===== src/rtl/operand_fetch_stage.sv =====
// Operand fetch stage: holds one decoded instruction, waits for valid sources, issues to execute.
// Optional stall watchdog enabled by defining OPFETCH_STALL_WATCHDOG_EN.
//
// state   | meaning
// IDLE    | empty, may accept a decoded instruction
// WAIT    | instruction held, waiting for source registers to become valid
// ISSUE   | operands captured, ex_valid high until execute accepts
module operand_fetch_stage #(
    parameter int NUM_REGS       = 32,
    parameter int REG_ID_W       = $clog2(NUM_REGS),
    parameter int VEC_W          = 256,
    parameter int OPC_W          = 8,
    parameter int TIMEOUT_CYCLES = 1024
) (
    input  logic                clk,
    input  logic                rst_n,
    input  logic                dec_valid,
    output logic                dec_ready,
    input  logic [OPC_W-1:0]    dec_opcode,
    input  logic [REG_ID_W-1:0] dec_src_a,
    input  logic [REG_ID_W-1:0] dec_src_b,
    input  logic                dec_use_a,
    input  logic                dec_use_b,
    input  logic [REG_ID_W-1:0] dec_dst,
    input  logic                dec_use_dst,
    output logic [REG_ID_W-1:0] rf_rd_a_id,
    output logic [REG_ID_W-1:0] rf_rd_b_id,
    input  logic                rf_a_valid,
    input  logic                rf_b_valid,
    input  logic [VEC_W-1:0]    rf_a_data,
    input  logic [VEC_W-1:0]    rf_b_data,
    output logic                rf_inv_en,
    output logic [REG_ID_W-1:0] rf_inv_id,
    input  logic                rf_halted,
    output logic                ex_valid,
    input  logic                ex_ready,
    output logic [OPC_W-1:0]    ex_opcode,
    output logic [VEC_W-1:0]    ex_op_a,
    output logic [VEC_W-1:0]    ex_op_b,
    output logic [REG_ID_W-1:0] ex_dst,
    output logic                ex_wr_dst,
    output logic                stall_timeout
);

    typedef enum logic [1:0] {S_IDLE, S_WAIT, S_ISSUE} state_t;

    state_t              st;
    logic [OPC_W-1:0]    opc_q;
    logic [REG_ID_W-1:0] src_a_q;
    logic [REG_ID_W-1:0] src_b_q;
    logic [REG_ID_W-1:0] dst_q;
    logic                use_a_q;
    logic                use_b_q;
    logic                use_dst_q;

    logic ok_a;
    logic ok_b;
    logic fire;
    logic accept;

    assign ok_a   = !use_a_q || rf_a_valid;
    assign ok_b   = !use_b_q || rf_b_valid;
    assign fire   = (st == S_WAIT) && ok_a && ok_b;
    assign accept = dec_valid && dec_ready;

    always_comb begin
        dec_ready = 1'b0;
        case (st)
            S_IDLE:  dec_ready = !rf_halted;
            S_ISSUE: dec_ready = ex_ready && !rf_halted;
            default: dec_ready = 1'b0;
        endcase
    end

    assign rf_rd_a_id = src_a_q;
    assign rf_rd_b_id = src_b_q;

    // Invalidate on the capture edge so a src==dst instruction still reads the old value.
    assign rf_inv_en = fire && use_dst_q;
    assign rf_inv_id = dst_q;

    always_ff @(posedge clk or negedge rst_n) begin
        if (!rst_n) begin
            st        <= S_IDLE;
            opc_q     <= '0;
            src_a_q   <= '0;
            src_b_q   <= '0;
            dst_q     <= '0;
            use_a_q   <= 1'b0;
            use_b_q   <= 1'b0;
            use_dst_q <= 1'b0;
            ex_valid  <= 1'b0;
            ex_opcode <= '0;
            ex_op_a   <= '0;
            ex_op_b   <= '0;
            ex_dst    <= '0;
            ex_wr_dst <= 1'b0;
        end else begin
            if (accept) begin
                opc_q     <= dec_opcode;
                src_a_q   <= dec_src_a;
                src_b_q   <= dec_src_b;
                dst_q     <= dec_dst;
                use_a_q   <= dec_use_a;
                use_b_q   <= dec_use_b;
                use_dst_q <= dec_use_dst;
            end
            case (st)
                S_IDLE: begin
                    if (accept) st <= S_WAIT;
                end
                S_WAIT: begin
                    if (ok_a && ok_b) begin
                        ex_op_a   <= use_a_q ? rf_a_data : '0;
                        ex_op_b   <= use_b_q ? rf_b_data : '0;
                        ex_opcode <= opc_q;
                        ex_dst    <= dst_q;
                        ex_wr_dst <= use_dst_q;
                        ex_valid  <= 1'b1;
                        st        <= S_ISSUE;
                    end
                end
                S_ISSUE: begin
                    if (ex_ready) begin
                        ex_valid <= 1'b0;
                        st       <= accept ? S_WAIT : S_IDLE;
                    end
                end
                default: st <= S_IDLE;
            endcase
        end
    end

`ifdef OPFETCH_STALL_WATCHDOG_EN
    logic [15:0] stall_cnt;

    // Flag only; the stalled instruction keeps waiting.
    always_ff @(posedge clk or negedge rst_n) begin
        if (!rst_n) begin
            stall_cnt     <= '0;
            stall_timeout <= 1'b0;
        end else if (st == S_WAIT) begin
            if (stall_cnt != 16'hFFFF) stall_cnt <= stall_cnt + 16'd1;
            if (32'(stall_cnt) + 32'd1 >= 32'(TIMEOUT_CYCLES)) stall_timeout <= 1'b1;
        end else begin
            stall_cnt <= '0;
        end
    end
`else
    assign stall_timeout = 1'b0;
`endif

`ifndef SYNTHESIS
    always_ff @(posedge clk) begin
        assert (TIMEOUT_CYCLES > 0 && TIMEOUT_CYCLES <= 65535);
        if (st != S_IDLE) begin
            if (use_a_q) assert (int'(src_a_q) < NUM_REGS);
            if (use_b_q) assert (int'(src_b_q) < NUM_REGS);
            if (use_dst_q) assert (int'(dst_q) < NUM_REGS);
        end
    end
`endif

endmodule


===== config.mk =====
export PLATFORM = ihp-sg13g2
export DESIGN_NAME = operand_fetch_stage
export DESIGN_NICKNAME = d
export VERILOG_FILES = /design/src/rtl/operand_fetch_stage.sv
export SDC_FILE = /design/constraint.sdc
export NUM_CORES = 1
export LEC_CHECK = 0
export BUFFER_PORTS_ARGS = -buffer_cell sg13g2_buf_2
export CAP_MARGIN = 5
export CORE_AREA = 24 24 351 354
export CTS_CLUSTER_DIAMETER = 120
export DETAILED_ROUTE_END_ITERATION = 8
export DIE_AREA = 0 0 375 378
export PLACE_DENSITY_LB_ADDON = 0.15
export SYNTH_ARGS = -nofsm -noshare
export SYNTH_HDL_FRONTEND = slang
export SYNTH_SLANG_ARGS = --single-unit

===== constraint.sdc =====
create_clock -name clk -period 2.3 [get_ports clk]
set_input_delay 0.69 -clock clk [delete_from_list [all_inputs] [get_ports clk]]
set_output_delay 0.69 -clock clk [all_outputs]
set_load 0.01 [all_outputs]

[Word-level counts from Yosys, hierarchy flattened]
Cells that the tools add are included.
Operators by class
  equality and inequality tests: 5
  mux-type cells: 11
  reductions and logical operators: 16
Operators with widths (number)
  2-to-1 mux 256 bit: 2
  logical AND 1 bit: 6
  2-to-1 mux 2 bit: 3
  one-hot mux 2 bit (3 select lines): 1
  AND reduction 3 bit: 2
  != test 2 bit, second input constant: 2
  one-hot mux 1 bit (2 select lines): 2
  logical NOT 1 bit: 3
  2-to-1 mux 1 bit: 3
  equality test 2 x 1 -> 1 bit, second input constant: 1
  equality test 2 bit, second input constant: 1
  logical NOT 2 bit: 1
  logical OR 1 bit: 2
  != test 2 x 1 -> 1 bit, second input constant: 1
  AND reduction 2 bit: 1
  nonzero test 2 bit: 1
Storage, ports and cells
  register bits after elaboration: 555
  bits of input ports: 545
  logic and storage cells: 46

[Logic depth before layout (Yosys ltp)]
Gate-level depths: netlist of the first run.
  depth after elaboration: 7
  gate-level depth with buffers: 8
  depth with buffers taken out: 3

[Worst setup path before layout of the first run]
Ideal clock, no wire load.
  path kind: input to output
  start: in rf_b_valid
  end: out rf_inv_en
  data arrival time: 1.361 ns
  required time: 1.610 ns
  slack: 0.249 ns
  stages: 7
  path through: nand2b_2 and4_1 buf_8 buf_16 buf_16 buf_16 and2_1
On the way
  longest elaborated chain between the ends: 3
Ends and longest elaborated chain
  start: declaration: RTL line 29  | input logic rf_b_valid,
  logical OR 1 bit: RTL line 62  | assign ok_b = !use_b_q || rf_b_valid;
  logical AND 1 bit: RTL line 63  | assign fire = (st == S_WAIT) && ok_a && ok_b;
  logical AND 1 bit: RTL line 79  | assign rf_inv_en = fire && use_dst_q;
  end: declaration: RTL line 32  | output logic rf_inv_en,
No other way between the ends.

[Final worst setup path of the first run]
  start: in rf_a_valid
  end: out rf_inv_en
On the way
  longest elaborated chain between the ends: 4
Ends and longest elaborated chain
  start: declaration: RTL line 28  | input logic rf_a_valid,
  logical OR 1 bit: RTL line 61  | assign ok_a = !use_a_q || rf_a_valid;
  logical AND 1 bit (2 in series): RTL line 63
  logical AND 1 bit: RTL line 79
No other way between the ends.

==> results.json, run 1 <==
{
  "slew_headroom_pct": 84.4,
  "postRouteAntennaNets": 0,
  "p_per_area_nw_per_um2": 691,
  "slowest_stage": "and4_1",
  "synth.area.top_cells": "dfrbpq_1, mux2_1, and2_1",
  "whs_path_depth": 1,
  "hold_viol": 0,
  "num_vias": 18100,
  "area_delta_synth_final_pct": 30.5,
  "switching_share_pct": 24.3,
  "crit_chain": "buf_2, nand2b_2, and4_1, and2_1, buf_2",
  "worstReg2RegStart": "use_a_q",
  "use_metal2_pct": 28.1,
  "drv_fanout": 1,
  "post_synth_num_cell_types": 19,
  "fin_hold_ws_ns": 0.313,
  "drv_cap": 0,
  "grt_pass1_vias": 20000,
  "setup_viol": 0,
  "layout_common_cells": "buf_2, dfrbpq_1, mux2_1, and2_1, buf_1",
  "port_buffers": 1088,
  "core_sq_um": 106000,
  "holdPathEnd": "ex_op_a[54]",
  "grt_util_metal3_pct": 21.4,
  "firstDrtPassIters": 4,
  "p_int_mw": 30.8,
  "reg2reg_to": "ex_op_a[215]",
  "rr_worst_depth": 9,
  "clk_pin_slew_worst_paths_ns": 0.02,
  "syn_area_per_cell_sq_um": 25.6,
  "layout_setup_ws_ns": 0.347,
  "start_kind": "input pin",
  "io_pins": 1090,
  "cp_data_required_time_ns": 1.61,
  "reg2reg_slack_ns": 0.57,
  "clkPwrFrac_pct": 22.4,
  "clock_latency_ns": 0.35,
  "grt_pass1_wl_microns": 187000,
  "synthCells": 1763,
  "p_leak_nw": 3440,
  "cts_setup_buffers": 0,
  "endpoint_kind": "output pin",
  "ctsResizeCount": 0,
  "holdBufCountCts": 0,
  "viasPerCell": 5.78,
  "drv_slew": 0,
  "num_tap_cells": 0,
  "cp.arrival_ns": 1.26,
  "power_mw": 40.7,
  "dieArea_sq_um": 142000,
  "pwr-share-seq_pct": 49.0,
  "cts_tree": "built",
  "clockBufferDepth": 3,
  "dp_worst_setup_slack_ns": 0.0463,
  "antenna_found_initial": 0,
  "synth_top_area_share_pct": 60.3,
  "finClkSkew_ns": 0.0158,
  "n_antenna_cell": 0,
  "final_common_cell": "buf_2",
  "drive_gt1_share_pct": 39.5,
  "cts_root_buffer": "buf_16",
  "ys_seq_elements": 555,
  "path_common_cell": "buf_2",
  "drt_iter0_drc": 946,
  "worstMarginPinSlew_ns": 0.392,
  "cp_num_buf_inv": 2,
  "vdd_drop_max_v": 0.00904,
  "placed_cells": 3029,
  "cts_made_buffers": 87,
  "syn_nets": 2308,
  "cts.sinks": 555,
  "top_usage_layer": "Metal2",
  "yosys_warnings": 1,
  "yosysTopAreaCell": "dfrbpq_1",
  "register_area_sq_um": 27200,
  "hold_path_class": "flip-flop to flip-flop",
  "totalWireLength_microns": 139000,
  "period_needed_ns": 1.95,
  "die_h_microns": 378,
  "min_from": "ex_op_a[54]",
  "wire_per_inst_microns": 44.4,
  "fin_setup_tns_ns": 0,
  "violations": "fanout limit",
  "cp_slowest_stage_delay_ns": 0.20,
  "comb_power_share_pct": 28.7,
  "start_util_pct": 42.4,
  "p_switching_mw": 9.90,
  "ys_seq_area_share_pct": 60.3,
  "cp_top_family": "simple AND/OR/NAND/NOR gates",
  "grt_max_degree": 17,
  "drc": 0,
  "rows": 86,
  "period_share_pct": 84.9,
  "clock.fmax_mhz": 512,
  "ctsHtreeMaxLevel": 4,
  "n_fill_cell": 5605,
  "rsz0062_at_grt": "no",
  "multi_input_area_sq_um": 14800,
  "fin_nets": 3663,
  "worstSetupPathType": "input pin to output pin",
  "dp_hpwl_microns": 120000,
  "status": "finished, violations left",
  "gp_congestion": 0.692,
  "mappedNetlistArea_sq_um": 45100,
  "grt_usage_pct": 12.3,
  "critPathMaxFanout": 3,
  "use_metal4_pct": 0.134,
  "grt_overflow": 0,
  "die_width_microns": 375,
  "instances_no_fill": 3128
}
## flip-flops by register name, indices dropped and copies added, names as in the netlist, 2 cells and up
signal and flops:
ex_op_a 256, ex_op_b 256, ex_opcode 8, opc_q 8, ex_dst 5, rf_inv_id 5, rf_rd_a_id 5, rf_rd_b_id 5
st 2
## per-layer routing
layer / part of all wire [%] / routed length (microns) / vias to the layer above
Metal1: - / - / 9094
Metal4: 1.6 / 2210 / 10
Metal2: 50 / 69200 / 8745
Metal5: 0.18 / 257 / -
Metal3: 48 / 67300 / 243
## cell type report
cell class	count	area share [%]
Sequential cell	555	46.2
Clock inverter	2	0.0278
Clock buffer	97	7.48
Timing Repair Buffer	1390	21.0
Inverter	2	0.0185
Tie cell	1	0.0123
Multi-Input combinational cell	1081	25.2
## cell families (layout without fill, tap and decap cells)
logic type / after synthesis / in the layout / share of synthesized area [%]
flip-flops: 555 / 555 / 60.3
multiplexers: 552 / 552 / 22.2
AND/OR/NAND/NOR: 526 / 526 / 10.6
buffers and inverters: 126 / 1491 / 6.76
AO/OA/AOI/OAI: 3 / 3 / 0.0604
other: 1 / 1 / 0.0161
## power by group through the flow
stage / Clock (mW) / Combinational, mW / Sequential [mW]
CTS: 9.16 / 11.7 / 19.9
global route: 9.50 / 12.5 / 20.2
floorplan: 0 / 6.61 / 20.2
detailed placement: 0 / 11.7 / 20.0
finish: 9.10 / 11.7 / 19.9
global placement: 0 / 11.6 / 19.9
## worst register-to-register path, stage delays in order, from the launching register on
cell and delay [ns]:
dfrbpq_1 0.28, nand2b_2 0.07, and4_1 0.20, buf_8 0.11, buf_4 0.13, buf_8 0.09, buf_1 0.22, buf_8 0.14
buf_1 0.16, mux2_1 0.20
## how the worst max path moves through the flow
stage / depth (start not counted) / endpoint / from
3_3_place_gp: 8 / ex_op_a[125] / rf_a_valid
3_5_place_dp: 10 / ex_op_a[215] / rf_a_valid
2_1_floorplan: 7 / rf_inv_en / rf_b_valid
6_report: 5 / rf_inv_en / rf_a_valid
5_1_grt: 4 / rf_inv_en / use_a_q
4_1_cts: 5 / rf_inv_en / rf_a_valid
## cell usage after synthesis
cell type	number
buf_4	4
a21oi_1	2
or2_1	1
nand3_1	2
mux2_1	552
and4_1	1
buf_8	14
nor2_1	2
nand2b_1	1
buf_1	51
and2_1	515
tielo	1
dfrbpq_1	555
inv_1	2
buf_2	6
nand2_1	2
o21ai_1	1
nand2b_2	2
buf_16	49
## metrics by stage
stage          area, sq um  utilization, %
2_1_floorplan        45100               -
3_3_place_gp         54400            51.2
3_5_place_dp         54400            51.2
4_1_cts              58800            55.4
5_1_grt              58800            55.4
6_report             58800            55.4
(Power assumes the default switching activity.)
==> inputs of run 2 (changes only) <==
==> constraint.sdc (replaced) <==
create_clock -name clk -period 1.72 [get_ports clk]
set_input_delay 0.516 -clock clk [delete_from_list [all_inputs] [get_ports clk]]
set_output_delay 0.516 -clock clk [all_outputs]
set_load 0.01 [all_outputs]
==> results.json, run 2 (synthesis gave the netlist of run 1 again) <==
{
  "hold_viol": 0,
  "p_per_area_nw_per_um2": 920,
  "grt_max_degree": 17,
  "die_width_microns": 375,
  "power_mw": 55.0,
  "postRouteAntennaNets": 0,
  "final_common_cell": "buf_2",
  "fin_util_pct": 56.2,
  "num_vias": 18300,
  "p_leak_nw": 3430,
  "violations": "fanout limit",
  "clock.fmax_mhz": 616,
  "cts.sinks": 555,
  "period_needed_ns": 1.62,
  "critPathMaxFanout": 4,
  "ctsHtreeMaxLevel": 4,
  "cts_tree": "built",
  "area_delta_synth_final_pct": 32.6,
  "clockBufferDepth": 3,
  "slew_headroom_pct": 90.3,
  "wl_metal3_microns": 68400,
  "reg2reg_slack_ns": 0.19,
  "fin_nets": 3687,
  "cts_root_buffer": "buf_16",
  "status": "finished, violations left",
  "metal4_length_microns": 2110,
  "drc": 0,
  "cts_made_buffers": 87,
  "vdd_drop_max_v": 0.0157,
  "placed_cells": 3053,
  "finish.instance_area_sq_um": 59700,
  "finClkSkew_ns": 0.0122,
  "viasPerCell": 5.81,
  "wl_metal2_microns": 68300,
  "clock_latency_ns": 0.34,
  "grt_overflow": 0,
  "num_tap_cells": 0,
  "gp_congestion": 0.691,
  "setup_viol": 0,
  "period_share_pct": 94.3,
  "grt_pass1_vias": 20000,
  "reg_top3": "ex_op_a: 256 flops, ex_op_b: 256 flops",
  "grt_pass1_wl_microns": 186000,
  "drt_iter0_drc": 904,
  "cp_data_required_time_ns": 1.20,
  "cp.arrival_ns": 1.11,
  "holdBufCountCts": 0,
  "layout_common_cells": "buf_2, dfrbpq_1, mux2_1, and2_1, buf_1",
  "start_kind": "input pin",
  "die_h_microns": 378,
  "hold_path_class": "flip-flop to flip-flop",
  "grt_usage_pct": 12.2,
  "antenna_found_initial": 0,
  "endpoint_kind": "output pin",
  "io_pins": 1090,
  "port_buffers": 1088,
  "firstDrtPassIters": 5,
  "dieArea_sq_um": 142000,
  "drive_gt1_share_pct": 41.5,
  "drv_fanout": 1,
  "n_antenna_cell": 0,
  "wire_per_inst_microns": 44.1,
  "rows": 86,
  "drv_slew": 0,
  "core_sq_um": 106000,
  "placed_cell_area_sq_um": 55300,
  "clk_pin_slew_worst_paths_ns": 0.03,
  "dp_hpwl_microns": 120000,
  "rsz0062_at_grt": "no",
  "worstMarginPinSlew_ns": 0.243,
  "instances_no_fill": 3151,
  "totalWireLength_microns": 139000,
  "cts_setup_buffers": 0,
  "n_fill_cell": 5449,
  "start_util_pct": 42.4,
  "fin_hold_ws_ns": 0.309,
  "drv_cap": 0,
  "worstSetupPathType": "input pin to output pin"
}
## run 2: cell type report
| class | count | area, sq um | share of cell area (%) |
|---|---|---|---|
| flip-flops and latches | 555 | 27200 | 45.5 |
| clock buffers | 98 | 4450 | 7.44 |
| inverters | 2 | 10.9 | 0.0182 |
| repair buffers | 1414 | 13300 | 22.2 |
| multi-input cells | 1081 | 14800 | 24.8 |
| tie cells | 1 | 7.26 | 0.0121 |
## run 2: worst paths after layout
kind                             from            to  cells after the start
setup reg to reg              use_a_q   ex_op_b[17]                      8
hold reg to reg              ex_valid      ex_valid                      2
min in group asynchronous       rst_n   ex_op_b[87]                      2
max in group asynchronous       rst_n  ex_op_a[242]                      5
setup / recovery           rf_a_valid     rf_inv_en                      5
hold / removal               ex_valid      ex_valid                      2
## run 2: through the flow
| step | worst slack, ns | TNS (ns) |
|---|---|---|
| after global placement | -0.0162 | -0.124 |
| final | 0.0976 | 0 |
| after global routing | 0.0217 | 0 |
| after floorplan | 0.0175 | 0 |
| after detailed placement | -0.499 | -73.56 |
| after CTS | 0.0237 | 0 |
## run 2: critical path, cell delays in order
cell and delay (ns):
buf_2 0.06, nand2b_2 0.08, and4_2 0.23, and2_1 0.11, buf_2 0.10
## run 2: what timing repair did
item | in CTS | in global routing
gates resized for setup | 1 | 2
cloned | 0 | 0
endpoints found under the setup margin | 9 | 9
## run 2: routing by layer
layer,global-route usage [%],part of all wire [%],vias up
Metal3,21.9,49,263
Metal1,-,-,9128
Metal4,0.142,1.5,14
Metal5,0,0.086,-
Metal2,27.4,49,8896
## run 2: power breakdown
part	switching [mW]	internal, mW	total, mW
sequential	1.96	24.7	26.6
combinational	7.35	8.72	16.1
clock	4.00	8.26	12.3
total	13.3	41.6	55.0
